--- src/rtl/ppu_pixel_shifter_pkg.sv ---
// Shared PPU types and helpers for the background pixel shifter:
// line geometry, shifter state encoding and the palette lookup.
package ppu_pixel_shifter_pkg;

  localparam int SCREEN_WIDTH = 160;
  localparam int XW           = 8;

  typedef enum logic [1:0] {
    SHIFT_IDLE,
    SHIFT_DISCARD,
    SHIFT_PUSH,
    SHIFT_DONE
  } shifter_state_t;

  // Maps a 2-bit colour index to a shade through a BGP/OBP-style palette byte.
  function automatic logic [1:0] apply_palette(input logic [7:0] pal, input logic [1:0] idx);
    return pal[{idx, 1'b0} +: 2];
  endfunction

endpackage

--- src/rtl/ppu_pixel_shifter_if.sv ---
// Shifter bus: line control and palette in, FIFO head/pop, framebuffer pixel
// stream out. The slave modport is the shifter; master is the PPU/FIFO side.
interface ppu_pixel_shifter_if;
  import ppu_pixel_shifter_pkg::*;

  logic          start_line;
  logic [2:0]    scx_fine;
  logic [7:0]    bgp;
  logic          bg_enable;
  logic          stall;
  logic          fifo_valid;
  logic [1:0]    fifo_pixel;
  logic          fifo_pop;
  logic          pix_valid;
  logic [1:0]    pix_color;
  logic [XW-1:0] pix_x;
  logic          line_done;
  logic          busy;

  modport slave (
    input  start_line, scx_fine, bgp, bg_enable, stall, fifo_valid, fifo_pixel,
    output fifo_pop, pix_valid, pix_color, pix_x, line_done, busy
  );

  modport master (
    output start_line, scx_fine, bgp, bg_enable, stall, fifo_valid, fifo_pixel,
    input  fifo_pop, pix_valid, pix_color, pix_x, line_done, busy
  );

endinterface

--- src/rtl/ppu_pixel_shifter.sv ---
// Background pixel shifter: pops the fetcher FIFO during Mode 3, drops the
// SCX fine-scroll pixels, and streams palette-mapped pixels with X coordinate.
module ppu_pixel_shifter
  import ppu_pixel_shifter_pkg::*;
(
  input  logic                clk,
  input  logic                reset,
  ppu_pixel_shifter_if.slave  io
);

  shifter_state_t state_q, state_d;
  logic [XW-1:0]  x_q, x_d;
  logic [2:0]     discard_q, discard_d;
  logic           pix_valid_q, pix_valid_d;
  logic [1:0]     pix_color_q, pix_color_d;
  logic [XW-1:0]  pix_x_q, pix_x_d;
  logic           line_done_q, line_done_d;
  logic           pop, push, last;

  // NOTE: every always_comb output gets a default first, so no path can infer a latch.
  always_comb begin
    pop  = ((state_q == SHIFT_DISCARD) || (state_q == SHIFT_PUSH)) && io.fifo_valid && !io.stall;
    push = pop && (state_q == SHIFT_PUSH);
    last = push && (x_q == XW'(SCREEN_WIDTH - 1));

    state_d     = state_q;
    x_d         = x_q;
    discard_d   = discard_q;
    pix_valid_d = push;
    pix_color_d = pix_color_q;
    pix_x_d     = pix_x_q;
    line_done_d = 1'b0;

    // A pixel popped in the same cycle as a restart still emits with its old X.
    if (push) begin
      pix_color_d = io.bg_enable ? apply_palette(io.bgp, io.fifo_pixel) : 2'b00;
      pix_x_d     = x_q;
    end

    if (io.start_line) begin
      discard_d = io.scx_fine;
      x_d       = '0;
      state_d   = (io.scx_fine != 3'd0) ? SHIFT_DISCARD : SHIFT_PUSH;
    end else begin
      case (state_q)
        SHIFT_IDLE: ;
        SHIFT_DISCARD: begin
          if (pop) begin
            discard_d = discard_q - 3'd1;
            if (discard_q == 3'd1) state_d = SHIFT_PUSH;
          end
        end
        SHIFT_PUSH: begin
          if (last) begin
            state_d     = SHIFT_DONE;
            line_done_d = 1'b1;
          end else if (push) begin
            x_d = x_q + 1'b1;
          end
        end
        SHIFT_DONE: state_d = SHIFT_IDLE;
        default:    state_d = SHIFT_IDLE;
      endcase
    end
  end

  // NOTE: sequential state uses non-blocking assignments so all registers update together.
  always_ff @(posedge clk or negedge reset) begin
    if (!reset) begin
      state_q     <= SHIFT_IDLE;
      x_q         <= '0;
      discard_q   <= '0;
      pix_valid_q <= 1'b0;
      pix_color_q <= 2'b00;
      pix_x_q     <= '0;
      line_done_q <= 1'b0;
    end else begin
      state_q     <= state_d;
      x_q         <= x_d;
      discard_q   <= discard_d;
      pix_valid_q <= pix_valid_d;
      pix_color_q <= pix_color_d;
      pix_x_q     <= pix_x_d;
      line_done_q <= line_done_d;
    end
  end

  assign io.fifo_pop  = pop;
  assign io.pix_valid = pix_valid_q;
  assign io.pix_color = pix_color_q;
  assign io.pix_x     = pix_x_q;
  assign io.line_done = line_done_q;
  assign io.busy      = (state_q != SHIFT_IDLE);

endmodule

--- src/flat_wrapper.sv ---
// flat-port wrapper written by rule: the top's interface ports become plain ports
module ppu_pixel_shifter_flat import ppu_pixel_shifter_pkg::*;
  (clk, reset, io_start_line, io_scx_fine, io_bgp, io_bg_enable, io_stall, io_fifo_valid, io_fifo_pixel, io_fifo_pop, io_pix_valid, io_pix_color, io_pix_x, io_line_done, io_busy);
  ppu_pixel_shifter_if io_i ();
  input  logic clk;
  input  logic reset;
  input wire logic [$bits(io_i.start_line)-1:0] io_start_line;
  input wire logic [$bits(io_i.scx_fine)-1:0] io_scx_fine;
  input wire logic [$bits(io_i.bgp)-1:0] io_bgp;
  input wire logic [$bits(io_i.bg_enable)-1:0] io_bg_enable;
  input wire logic [$bits(io_i.stall)-1:0] io_stall;
  input wire logic [$bits(io_i.fifo_valid)-1:0] io_fifo_valid;
  input wire logic [$bits(io_i.fifo_pixel)-1:0] io_fifo_pixel;
  output wire logic [$bits(io_i.fifo_pop)-1:0] io_fifo_pop;
  output wire logic [$bits(io_i.pix_valid)-1:0] io_pix_valid;
  output wire logic [$bits(io_i.pix_color)-1:0] io_pix_color;
  output wire logic [$bits(io_i.pix_x)-1:0] io_pix_x;
  output wire logic [$bits(io_i.line_done)-1:0] io_line_done;
  output wire logic [$bits(io_i.busy)-1:0] io_busy;
  assign io_i.start_line = io_start_line;
  assign io_i.scx_fine = io_scx_fine;
  assign io_i.bgp = io_bgp;
  assign io_i.bg_enable = io_bg_enable;
  assign io_i.stall = io_stall;
  assign io_i.fifo_valid = io_fifo_valid;
  assign io_i.fifo_pixel = io_fifo_pixel;
  assign io_fifo_pop = io_i.fifo_pop;
  assign io_pix_valid = io_i.pix_valid;
  assign io_pix_color = io_i.pix_color;
  assign io_pix_x = io_i.pix_x;
  assign io_line_done = io_i.line_done;
  assign io_busy = io_i.busy;
  ppu_pixel_shifter u_core (.clk(clk), .reset(reset), .io(io_i));
endmodule
--- config.mk ---
export PLATFORM = asap7
export DESIGN_NAME = ppu_pixel_shifter_flat
export DESIGN_NICKNAME = d
export VERILOG_FILES = /design/src/rtl/ppu_pixel_shifter_pkg.sv /design/src/rtl/ppu_pixel_shifter_if.sv /design/src/rtl/ppu_pixel_shifter.sv /design/src/flat_wrapper.sv
export SDC_FILE = /design/constraint.sdc
export NUM_CORES = 1
export LEC_CHECK = 0
export ABC_AREA = 0
export BUFFER_PORTS_ARGS = -buffer_cell BUFx2_ASAP7_75t_R
export CAP_MARGIN = 0
export CORE_ASPECT_RATIO = 0.75
export CORE_MARGIN = 3
export CORE_UTILIZATION = 49
export CORNER = BC
export CTS_CLUSTER_DIAMETER = 8
export DETAILED_ROUTE_END_ITERATION = 8
export GPL_ROUTABILITY_DRIVEN = 0
export GPL_TIMING_DRIVEN = 0
export HOLD_SLACK_MARGIN = 8.0
export PLACE_DENSITY = 0.77
export SLEW_MARGIN = 20
export SYNTH_ARGS = -nofsm -noshare
export SYNTH_HDL_FRONTEND = slang
export SYNTH_SLANG_ARGS = --single-unit
--- constraint.sdc ---
# times in ps, capacitances in fF
create_clock -name clk -period 180 [get_ports clk]
set_input_delay 18 -clock clk [delete_from_list [all_inputs] [get_ports clk]]
set_output_delay 18 -clock clk [all_outputs]
set_load 1 [all_outputs]
==> impl.org, run 1 <==
** Status
- Run status :: complete, but fails checks
- Violated checks :: setup timing

** Placement
- Half-perimeter wire length after detailed placement :: 356 um
- Once placement finished, the instance area stood at 24.6 sq um.
- Worst slack at placement :: -13.4 ps
- Port buffering added 31 buffers.

** Final layout
- Fin area :: 27.5 sq um
- Nets@finish :: 256
- Compared with the post-synthesis result, the final layout area differs by 36.2%.
- Of the cells placed in the final design, the portion with a size suffix greater than 1 is 0.424.
- Utilization of the core after routing :: 0.730
- Antenna Cells :: 0

** STA
- Final Critical Period :: 182 ps
- Fmax :: 5500 MHz
- Dividing the final minimum period by the clock period gives 1.01.
- Total count of hold-check failures in the final report :: 0
- For the pin with the worst max-slew slack, the measured transition is 81.1 ps.
- In this run the tightest slew margin relative to its limit is 0.746.
- Setup violations remaining at the end of the flow were counted as 1.
- Hold timing on the final database bottoms out at a slack of 11.5 ps.
- The number of pins exceeding their max-slew limit in the final report came to 0.
- Setup slack on the critical path of the routed design comes to -1.68 ps.
- Setup repair after global routing missed its margin :: true
- On the final layout, the worst clock skew is 4.66 ps.

** Setup path
- Arrival time at the worst endpoint :: 164 ps
- Kind of critical path :: register to output port
- Required @ worst endpoint :: 162 ps
- The number of cells on the worst reg-to-reg path is 6.
- Along the worst path, the maximum fanout reaches 4.
- Buffering stage count on the worst path with inverters included :: 3
- The worst setup path is launched from a register.
- The cell family contributing the most delay on the critical path is flip-flops.
- Worst path max stage delay :: 50 ps
- The critical path goes through INVx2, OR4x1, BUFx6f, NAND2x2, BUFx3.
- Critical path capture point type :: output port
- Total number of cells along the worst setup path :: 5
- The slowest stage of the critical path is the DFFASRHQNx1_ASAP7_75t_R cell.

** Run
- Max-capacitance violation count :: 0

** Die
- Placement row count :: 19
- Measured along the y axis, the die boundary spans 11.6 um.
- During I/O placement, the number of pins put on the boundary was 33.
- Horizontal die dimension :: 13.4 um
- Placeable core region :: 37.7 sq um
- The initial utilization of the core area, before any placement, comes to 0.536.
- Area of the die :: 155 sq um

** Power and ir drop
- Switching Power :: 0.000151 W
- P_int :: 0.000303 W
- Combinational Power Share :: 0.335
- Largest vdd supply drop :: 4.99 mV
- Portion of total power attributed to the clock network :: 0.212
- The analysis attributes to cell leakage a power of 14.7 nW.
- Of the total power, registers draw 0.453.
- Of the total power, the share spent switching nets is 0.332.
- Power Density :: 16500 mW/mm^2
- Summing internal, switching and leakage power gives 0.000454 W.

** Yosys
- The synthesized design contains 25 register bits.
- Each instance of the synthesized netlist takes up on average 0.138 sq um.
- Among all cell types in the netlist, the one instantiated most often is INVx1_ASAP7_75t_R.
- The synthesized netlist occupies a cell area of 20.2 sq um.
- DFFASRHQNx1_ASAP7_75t_R takes more of the synthesized area than any other cell.
- Ranked by total cell area, the synthesized netlist is headed by DFFASRHQNx1_ASAP7_75t_R, NAND2x1_ASAP7_75t_R, INVx1_ASAP7_75t_R, OA21x2_ASAP7_75t_R, OR4x1_ASAP7_75t_R.
- The share of the Yosys chip area taken by registers is 0.469.
- Cell count after synthesis :: 146
- Proportion of netlist area held by the largest area contributor :: 0.469
- Cell variety after synth :: 26
- Prevailing post-synth register cell :: DFFASRHQNx1_ASAP7_75t_R
- Asr flop ratio synth :: 1.00
- After synthesis, the most frequently instantiated cells are INVx1_ASAP7_75t_R, DFFASRHQNx1_ASAP7_75t_R, NAND2x1_ASAP7_75t_R, OA21x2_ASAP7_75t_R, OR4x1_ASAP7_75t_R.
- YS warnings :: 1

** Detailed routing
- Summed over all layers, the routed wires come to 478 um.
- For this run, design rule violations remaining after detail routing come to 0.
- The pre-antenna-repair detailed-routing pass consisted of 2 iterations.
- The highest layer touched by signal routing is M5.
- The detailed router finished its first iteration with 30 violations.
- Vias after detailed routing :: 1605
- Dividing the detail-routed wire length by the instance count gives 1.74 um.
- Number of vias per cell after detailed routing :: 5.86
- M4 wirelength from detailed routing :: 84 um
- After detailed routing, the wire length on M2 is 155 um.
- The count of nets left with antenna violations once routing finished came out at 0.
- The routed design uses 217 um of M3 wire.

** Global routing
- GRT Overall Usage :: 0.0377
- Entering global routing, the biggest net connects 26 pins.
- Aggregate global routing overflow :: 0
- The via count of the first global-routing pass came to 1598.
- Global-route wire length before repair :: 760 um

** Clock network
- Clock tree root buffer cell :: BUFx2_ASAP7_75t_R
- Counting every sink on the clock net gives 25.
- Clock tree from TritonCTS :: done
- CTS max path bufs :: 2
- H-Tree Level Count :: 1
- Clock-pin transition on the worst setup and hold timing paths :: 35 ps
- Clock insertion delay at the later pin of the skew report :: 39 ps
- Number of buffers created by CTS :: 3

** Hold path
- The worst hold path passes through 4 cells.
- Hold Crit Class :: primary input to register
==> routing by layer <==
layer	track usage	up-vias
M7	0	-
M6	0	0
M5	0.0106	0
M4	0.0308	19
M3	0.0720	104
M2	0.0717	856
M1	-	626
==> through the flow <==
step / TNS [ps] / instances
2_1_floorplan: -11.1 / 170
3_3_place_gp: -44.4 / 239
6_report: -1.68 / 274
5_1_grt: -9.15 / 274
4_1_cts: -3.80 / 271
3_5_place_dp: -62.3 / 239
==> kinds of logic (layout without fill, tap and decap cells) <==
logic type | count (synthesis) | in the layout | synth area share
XOR/XNOR | 6 | 6 | 0.0505
AO/OA/AOI/OAI | 29 | 29 | 0.156
flip-flops | 25 | 25 | 0.469
AND/OR/NAND/NOR | 50 | 50 | 0.235
other | 1 | 25 | 0.00217
buffers and inverters | 35 | 101 | 0.0874
==> layout by cell type, fill, tap and decap left out, drive strengths merged <==
cell and instances:
AND2 7, AND3 6, AND4 1, AND5 1, AO21 4, AOI21 3, AOI211 1, BUF 70
DFFASRHQN 25, INV 31, NAND2 17, NOR2 1, NOR3 1, OA21 12, OA211 4, OAI21 5
OR3 6, OR4 8, OR5 2, TIEHI 25, XNOR2 5, XOR2 1
==> sequential cells by signal (all words and copies together) (netlist names) <==
name and cells:
u_core.io.pix_x 8, u_core.x_q 8, u_core.discard_q 3, u_core.io.pix_color 2, u_core.state_q 2, u_core.io.line_done 1
u_core.io.pix_valid 1
==> power groups by stage <==
stage | logic [W] | clock network, W | registers, W
after floorplan | 0.0000836 | 0 | 0.000211
after global placement | 0.000135 | 0 | 0.000212
after detailed placement | 0.000137 | 0 | 0.000212
after CTS | 0.000153 | 0.0000968 | 0.000206
after global routing | 0.000163 | 0.000102 | 0.000207
final | 0.000152 | 0.0000962 | 0.000206
==> worst paths after layout <==
kind | startpoint | endpoint | slack (ps)
min reg2reg | u_core.io.pix_color[0]$_DFFE_PN0P_ | u_core.io.pix_color[0]$_DFFE_PN0P_ | 39
min in group asynchronous | reset | u_core.x_q[0]$_DFFE_PN0P_ | 18
max reg2reg | u_core.state_q[0]$_DFFE_PN0P_ | u_core.x_q[3]$_DFFE_PN0P_ | 2
max | u_core.state_q[0]$_DFFE_PN0P_ | io_fifo_pop | -2
min | io_scx_fine[0] | u_core.discard_q[0]$_DFFE_PN0P_ | 11
max in group asynchronous | reset | u_core.x_q[5]$_DFFE_PN0P_ | 138
==> worst reg2reg max path, delay by kind of cell (launching register included) <==
kind	cells	stage delay, ps
xor+xnor	1	16
buf+inv	2	26
flops	1	50
simple gates	3	75
==> area by class of cell <==
| class | instances | area, sq um |
|---|---|---|
| well taps | 38 | 1.11 |
| inverters | 30 | 1.34 |
| clock buffers | 3 | 0.219 |
| fillers | 207 | 10.2 |
| flip-flops and latches | 25 | 9.48 |
| repair buffers | 62 | 4.78 |
| clock inverters | 1 | 0.0875 |
| plain buffers | 5 | 0.437 |
| multi-input cells | 85 | 8.97 |
| tie cells | 25 | 1.09 |
==> repair_timing <==
item,4_1_cts,5_1_grt
hold endpoints to repair,33,2
setup endpoints to repair,15,6
resized for setup,3,1
hold buffers,14,1
cloned,0,0
pin swaps,4,5
setup buffers,14,2
Note: power is estimated with default switching activity, not from simulation.
==> run 2: changes to the inputs <==
--- a/config.mk
+++ b/config.mk
@@ -5,12 +5,12 @@
 export SDC_FILE = /design/constraint.sdc
 export NUM_CORES = 1
 export LEC_CHECK = 0
-export ABC_AREA = 0
+export ABC_AREA = 1
 export BUFFER_PORTS_ARGS = -buffer_cell BUFx2_ASAP7_75t_R
 export CAP_MARGIN = 0
 export CORE_ASPECT_RATIO = 0.75
 export CORE_MARGIN = 3
-export CORE_UTILIZATION = 49
+export CORE_UTILIZATION = 50
 export CORNER = BC
 export CTS_CLUSTER_DIAMETER = 8
 export DETAILED_ROUTE_END_ITERATION = 8
==> impl.org, run 2 <==
** Die
- The die is 13.8 um wide.
- In this run the core area contains 20 standard-cell rows.
- The die covers 163 sq um.
- Initial core utilization :: 0.542
- In this run the count of I/O pins placed on the die edge is 33.
- The die is 11.8 um tall.
- Placeable core region :: 41.7 sq um

** Detailed routing
- The first routing iteration left 23 violations.
- M4 wirelength from detailed routing :: 53 um
- Post-detailed-route count of antenna-violating nets :: 0
- For this run, design rule violations remaining after detail routing come to 0.
- Detailed routing placed a total of 190 um of wire on M3.
- The routed layout has 1681 vias.
- For this block, the routed nets add up to 487 um of wire.
- First-pass iteration count of the detailed router :: 2
- Routed length per placed instance :: 1.62 um
- M2 wire length :: 223 um
- In the routed layout, each cell is associated on average with a via count of 5.60.

** Global routing
- Maximum number of pins on one net before global-route repair :: 26
- For this run, the total global-route usage over all layers was measured as 0.0348.
- Global-route track usage on M4 :: 0.0160
- Global routing finished with a remaining overflow of 0.
- M2 Use GR :: 0.0914
- Vias in the first global route :: 1465
- The first global-routing pass estimated 735 um of wire.
- For this run, global-route usage on M3 was measured as 0.0538.
- Most congested layer reported by global routing :: M2

** Final layout
- In the final layout, the share of cells above drive strength 1 is 0.354.
- Non-filler instance count after layout :: 300
- Antenna Cells :: 0
- Utilization of the core after routing :: 0.724
- For this run, the post-layout net count is 280.
- The top cell types in the final layout, fill and taps aside, are BUFx2_ASAP7_75t_R, INVx1_ASAP7_75t_R, NOR2x1_ASAP7_75t_R.
- Most common cell after layout, fill and taps aside :: BUFx2_ASAP7_75t_R
- Relative to the synthesized area, the layout overhead comes to 33.7%.

** Clock network
- Counting every sink on the clock net gives 25.
- The tree is rooted in a BUFx2_ASAP7_75t_R.
- CTS max path bufs :: 2
- Counting the buffers created by CTS gives 3.
- For the worst-skew pair, the clock arrives at the later sink with an insertion delay of 38 ps.
- After clock tree synthesis, the clock-pin slew on the worst setup and hold paths is 34 ps.
- H-Tree Level Count :: 1
- Clock tree from TritonCTS :: done

** Power and ir drop
- Largest vdd supply drop :: 6.98 mV
- Proportion of total power due to net switching :: 0.374
- The share of total power dissipated in sequential elements is 0.415.
- Leakage power :: 15.1 nW
- The analysis attributes to net switching a power of 0.000209 W.
- The share of total power dissipated in the clock network is 0.171.
- Cell internal power was estimated by the tool at 0.000349 W.
- Power Density :: 18500 mW/mm^2
- Combinational Power Share :: 0.415
- PnR Total Power :: 0.000558 W

** Setup path
- Family of cells with the greatest summed delay on the critical path :: buffers and inverters
- Worst path max stage delay :: 47 ps
- Kind of critical path :: register to output port
- The worst register-to-register path ends at u_core.x_q[7]$_DFFE_PN0P_.
- Critical-path top delay cell :: DFFASRHQNx1_ASAP7_75t_R
- STA puts the critical path data arrival time at 165 ps.
- Depth of the worst register-to-register path :: 9
- Cell repeated most along the worst path :: BUFx6f_ASAP7_75t_R
- The signal on the critical path passes through BUFx6f, INVx4, NAND2x2, NOR2x2, BUFx6f, AO21x1, BUFx3.
- Buffering stage count on the worst path with inverters included :: 4
- Reg2reg setup slack :: 3 ps
- The worst register-to-register path begins at u_core.state_q[0]$_DFFE_PN0P_.
- STA classifies the critical path startpoint as a register.
- Critical path capture point type :: output port
- Required @ worst endpoint :: 162 ps
- Crit-path max FO :: 2

** STA
- In the post-route analysis, the smallest setup slack over all paths is -2.79 ps.
- Fmax :: 5470 MHz
- The routed design could run at a clock period as short as 183 ps.
- Setup repair after global routing missed its margin :: true
- In this run the tightest slew margin relative to its limit is 0.737.
- The number of endpoints with negative hold slack in the final report was 0.
- Slew at the pin with the worst max-slew slack :: 84.2 ps
- Setup violations remaining at the end of the flow were counted as 1.
- The number of pins exceeding their max-slew limit in the final report came to 0.
- Of the available clock period, the critical path in the final layout requires 1.02.
- Across the routed clock network, the largest skew measured is 4.13 ps.

** Yosys
- Each instance of the synthesized netlist takes up on average 0.134 sq um.
- YS warnings :: 1
- In the synthesized netlist the dominant register cell turns out to be DFFASRHQNx1_ASAP7_75t_R.
- Of all flip-flops after synthesis, the portion carrying an async set or reset was 1.00.
- Ranking of synthesized cells by instance count :: INVx1_ASAP7_75t_R, NOR2x1_ASAP7_75t_R, DFFASRHQNx1_ASAP7_75t_R, NAND2x1_ASAP7_75t_R, AO21x1_ASAP7_75t_R
- Cell variety after synth :: 25
- The mapped netlist covers 22.6 sq um.
- After synthesis the netlist holds a flip-flop and latch count of 25.
- Post-synthesis sequential area ratio :: 0.420
- Proportion of netlist area held by the largest area contributor :: 0.420
- Largest cells by area after synthesis :: DFFASRHQNx1_ASAP7_75t_R, NOR2x1_ASAP7_75t_R, NAND2x1_ASAP7_75t_R, AO21x1_ASAP7_75t_R, INVx1_ASAP7_75t_R
- Dominant cell type by area after synthesis :: DFFASRHQNx1_ASAP7_75t_R
- Most frequent cell after synthesis :: INVx1_ASAP7_75t_R
- Cell count after synthesis :: 169

** Placement
- Placed Cells :: 265
- Half-perimeter wire length after detailed placement :: 365 um
- In this run the tool buffered the top-level ports with 32 buffer cells.
- Worst slack at placement :: -10.3 ps

** Hold path
- Hold Crit Class :: primary input to async pin

** Status
- The checks that failed: setup timing.
- The run finished, with violations left.

** Run
- The tool flagged a number of max-cap violations equal to 0.
==> run 2: cell types whose count changed after synthesis, moves of 5 or more <==
cell                 before  now
NOR2x1_ASAP7_75t_R        1   26
AO21x1_ASAP7_75t_R        4   17
OA21x2_ASAP7_75t_R       12    3
AOI21x1_ASAP7_75t_R       3   10
OR4x1_ASAP7_75t_R         8    1
OR3x1_ASAP7_75t_R         6    0
AND3x1_ASAP7_75t_R        6    1
==> run 2: worst max-delay path by stage <==
| stage | startpoint | to | slack [ps] | cells past startpoint |
|---|---|---|---|---|
| after CTS | u_core.state_q[1]$_DFFE_PN0P_ | io_fifo_pop | -4 | 7 |
| after detailed placement | u_core.x_q[0]$_DFFE_PN0P_ | u_core.x_q[7]$_DFFE_PN0P_ | -10 | 7 |
| final | u_core.state_q[1]$_DFFE_PN0P_ | io_fifo_pop | -3 | 7 |
| after global placement | u_core.x_q[0]$_DFFE_PN0P_ | u_core.x_q[7]$_DFFE_PN0P_ | -10 | 7 |
| after floorplan | u_core.x_q[0]$_DFFE_PN0P_ | u_core.x_q[7]$_DFFE_PN0P_ | 0.5 | 7 |
| after global routing | u_core.state_q[1]$_DFFE_PN0P_ | io_fifo_pop | -9 | 7 |
==> run 2: what timing repair did <==
| item | 4_1_cts | 5_1_grt |
|---|---|---|
| endpoints found under the setup margin | 8 | 4 |
| pin swaps | 3 | 7 |
| resized for setup | 4 | 2 |
| endpoints found under the hold margin | 31 | 0 |
| hold buffers | 12 | 0 |
| setup buffers | 9 | 10 |
==> run 2: power by group through the flow <==
stage               Clock (W)  Sequential, W  Combinational (W)
floorplan                   0       0.000237           0.000134
detailed placement          0       0.000240           0.000193
CTS                 0.0000957       0.000231           0.000228
global placement            0       0.000240           0.000193
global route         0.000100       0.000233           0.000246
finish              0.0000952       0.000231           0.000232
==> run 2: layout make-up <==
cell class	instances	area, sq um
Timing Repair Buffer	63	4.94
Tap cell	40	1.17
Inverter	31	1.49
Fill cell	221	11.5
Tie cell	25	1.09
Multi-Input combinational cell	108	11.2
Buffer	4	0.510
Clock inverter	1	0.0875
Clock buffer	3	0.219
Sequential cell	25	9.48
==> run 2: logic make-up (layout without fill, tap and decap cells) <==
| kind of cell | after synthesis | count (layout) | synth area share |
|---|---|---|---|
| AND/OR/NAND/NOR | 64 | 64 | 0.282 |
| flip-flops | 25 | 25 | 0.420 |
| AO/OA/AOI/OAI | 43 | 43 | 0.205 |
| other | 1 | 25 | 0.00194 |
| XOR/XNOR | 1 | 1 | 0.00710 |
| buffers and inverters | 35 | 102 | 0.0846 |
==> run 2: tightest hold or removal path, stage by stage <==
cell and delay [ps]:
BUFx2_ASAP7_75t_R 10, BUFx2_ASAP7_75t_R 11, BUFx2_ASAP7_75t_R 36
==> run 2: per-stage QoR <==
step           area, sq um  TNS, ps  hold WS, ps
6_report              30.2    -2.79         6.68
3_3_place_gp          27.1    -10.6         32.8
4_1_cts               29.2    -3.85         10.3
3_5_place_dp          27.1    -11.2         32.9
5_1_grt               30.2    -15.0         8.92
2_1_floorplan         23.6        0         1.10
==> run 2: layer usage <==
layer,vias up,part of all wire
M4,11,0.11
M5,0,0.041
M2,902,0.46
M7,-,0
M1,682,-
M3,86,0.39
M6,0,0
==> run 3: changes to the inputs <==
--- a/config.mk
+++ b/config.mk
@@ -10,14 +10,15 @@
 export CAP_MARGIN = 0
 export CORE_ASPECT_RATIO = 0.75
 export CORE_MARGIN = 3
-export CORE_UTILIZATION = 50
+export CORE_UTILIZATION = 52
 export CORNER = BC
+export CTS_BUF_LIST = BUFx8_ASAP7_75t_R
 export CTS_CLUSTER_DIAMETER = 8
 export DETAILED_ROUTE_END_ITERATION = 8
 export GPL_ROUTABILITY_DRIVEN = 0
 export GPL_TIMING_DRIVEN = 0
 export HOLD_SLACK_MARGIN = 8.0
-export PLACE_DENSITY = 0.77
+export PLACE_DENSITY = 0.79
 export SLEW_MARGIN = 20
 export SYNTH_ARGS = -nofsm -noshare
 export SYNTH_HDL_FRONTEND = slang
==> impl.org, run 3 (synthesis results as in run 2) <==
** Detailed routing
- WL final :: 462 um
- In this run the remaining antenna-violating nets after routing total 0.
- In the routed layout, each cell is associated on average with a via count of 5.65.
- Dividing the detail-routed wire length by the instance count gives 1.62 um.
- The final route contains 1611 vias.
- Initial drt markers :: 37
- DRC violations left :: 0
- First-pass iteration count of the detailed router :: 2

** Final layout
- In the final layout, flip-flops and latches occupy 9.48 sq um.
- Fill cells in the final layout number 223.
- The multi-input combinational cells in the finished layout cover a total of 11.2 sq um.
- Utilization of the core after routing :: 0.712
- The net count of the finished layout is 265.
- Most used cells in the layout excluding fill and tap cells :: BUFx2_ASAP7_75t_R, INVx1_ASAP7_75t_R, NOR2x1_ASAP7_75t_R
- Non-filler instance count after layout :: 285
- Antenna Cells :: 0
- The area growth from synthesis to layout is 28.7%.
- In the final layout, the share of cells above drive strength 1 is 0.314.
- Most common cell after layout, fill and taps aside :: BUFx2_ASAP7_75t_R

** Global routing
- GRT Overall Usage :: 0.0348
- Aggregate global routing overflow :: 0
- Maximum number of pins on one net before global-route repair :: 26
- The first global-routing pass estimated 713 um of wire.
- The via count of the first global-routing pass is 1435.

** Setup path
- On the critical path the largest part of the delay comes from simple AND/OR/NAND/NOR gates.
- Following the worst setup path forward leads to its endpoint at u_core.x_q[7]$_DFFE_PN0P_.
- Required @ worst endpoint :: 201 ps
- Counting buffers and inverters, the worst setup path is 7 cells deep.
- In this run the critical register-to-register path is captured at u_core.x_q[7]$_DFFE_PN0P_.
- Reg2reg setup slack :: 5 ps
- Crit-path cells :: NOR2x2, NAND2x2, INVx4, AOI21x1, NAND2x2, AND2x2, NOR2x2
- The worst setup path is captured at a register.
- Critical Path Source :: u_core.x_q[0]$_DFFE_PN0P_
- Worst path max stage delay :: 50 ps
- In this run the critical register-to-register path is launched from u_core.x_q[0]$_DFFE_PN0P_.
- Kind of critical path :: register to register
- STA classifies the critical path startpoint as a register.
- Crit-path max FO :: 6
- Data arrives at the worst endpoint at 197 ps.
- For the worst flop-to-flop path, the logic depth is 7.
- Critical-path top delay cell :: DFFASRHQNx1_ASAP7_75t_R
- The number of buffers and inverters on the critical path is 1.

** Clock network
- Clock tree from TritonCTS :: done
- H-Tree Level Count :: 1
- Clock sinks :: 25
- CTS max path bufs :: 2
- TritonCTS created 3 clock buffers.
- Clock-pin slew was measured on the worst setup and hold paths at 14 ps.
- The tree is rooted in a BUFx8_ASAP7_75t_R.
- Clock insertion delay at the later pin of the skew report :: 35 ps

** Placement
- The number of placed instances, taps included, is 265.
- Port buffering added 32 buffers.
- Half-perimeter wire length after detailed placement :: 357 um

** Power and ir drop
- Leakage power :: 13.7 nW
- Power Density :: 20600 mW/mm^2
- Largest vdd supply drop :: 7.71 mV

** STA
- Fmax :: 5700 MHz
- Between clock sinks in the finished design, the worst skew comes to 1.56 ps.
- Setup violations remaining at the end of the flow were counted as 0.
- Slew at the pin with the worst max-slew slack :: 82.2 ps
- Of the available clock period, the critical path in the final layout requires 0.974.
- The worst pin sits at a relative slew slack of 0.743.
- Total count of hold-check failures in the final report :: 0
- The number of pins exceeding their max-slew limit in the final report was 0.
- For the finished layout, the period the worst path requires is 175 ps.
- Setup repair after global routing left no endpoint under its margin.
- After routing, the total negative slack on setup checks comes to 0 ps.

** Hold path
- The path class of the tightest hold or removal check is primary input to register.

** Status
- Run status :: completed

** Die
- The core region is 40.8 sq um.
- Horizontal die dimension :: 13.6 um
- Area of the die :: 159 sq um
- The die is 11.7 um tall.
- Row generation in the floorplan step produced 20 rows.
- IO Count :: 33
- For this configuration, the core starts out at a cell density of 0.553.

** Run
- Max-capacitance violation count :: 0
-- run 3: timing repair --
action,CTS,global route
hold endpoints to repair,28,0
resized for setup,2,1
pin swaps,2,4
endpoints found under the setup margin,4,5
hold buffers,6,0
setup buffers,7,4
-- run 3: layout make-up --
class	count	area share
clock inverters	1	0.00301
plain buffers	3	0.0125
well taps	40	0.0401
inverters	31	0.0502
multi-input cells	108	0.384
flip-flops and latches	25	0.326
tie cells	25	0.0376
repair buffers	49	0.129
clock buffers	3	0.0181
-- run 3: worst min path at each step --
stage                    from                               to  slack [ps]  depth (start not counted)
2_1_floorplan           reset  u_core.discard_q[0]$_DFFE_PN0P_           1                          0
3_3_place_gp            reset   u_core.io.pix_x[0]$_DFFE_PN0P_          33                          1
6_report       io_scx_fine[0]  u_core.discard_q[0]$_DFFE_PN0P_           9                          4
3_5_place_dp            reset   u_core.io.pix_x[0]$_DFFE_PN0P_          32                          1
4_1_cts        io_scx_fine[0]  u_core.discard_q[0]$_DFFE_PN0P_           9                          4
5_1_grt        io_scx_fine[2]  u_core.discard_q[2]$_DFFE_PN0P_          10                          4
-- run 3: where the power goes --
| part | leakage [nW] | total (W) | switching, W | internal (W) |
|---|---|---|---|---|
| combinational | 10.5 | 0.000217 | 0.000108 | 0.000109 |
| sequential | 2.67 | 0.000232 | 0.0000288 | 0.000204 |
| clock | 0.522 | 0.000149 | 0.0000694 | 0.0000793 |
-- run 3: worst reg2reg max path: cells and delay by family, from the launching register on --
family          cells  stage delay [ps]
flops               1               50
compound gates      1               23
buf+inv             1                9
simple gates        5               80
-- run 3: per-layer routing --
metal,vias up,wire (um),GRT usage
M1,652,-,-
M2,863,199,0.0875
M3,81,188,0.0573
M4,15,56,0.0161
M5,0,18,0.00991
M6,0,0,0
M7,-,0,0
-- run 3: metrics by stage --
stage | power [W] | area [sq um] | hold slack (ps) | setup WS (ps)
4_1_cts | 0.000602 | 28.9 | 8.99 | 0.115
2_1_floorplan | 0.000372 | 23.6 | 1.10 | 0.456
3_3_place_gp | 0.000432 | 27.1 | 32.6 | -9.47
6_report | 0.000598 | 29.1 | 8.98 | 4.64
3_5_place_dp | 0.000434 | 27.1 | 31.8 | -9.68
5_1_grt | 0.000620 | 29.1 | 9.72 | 0.318
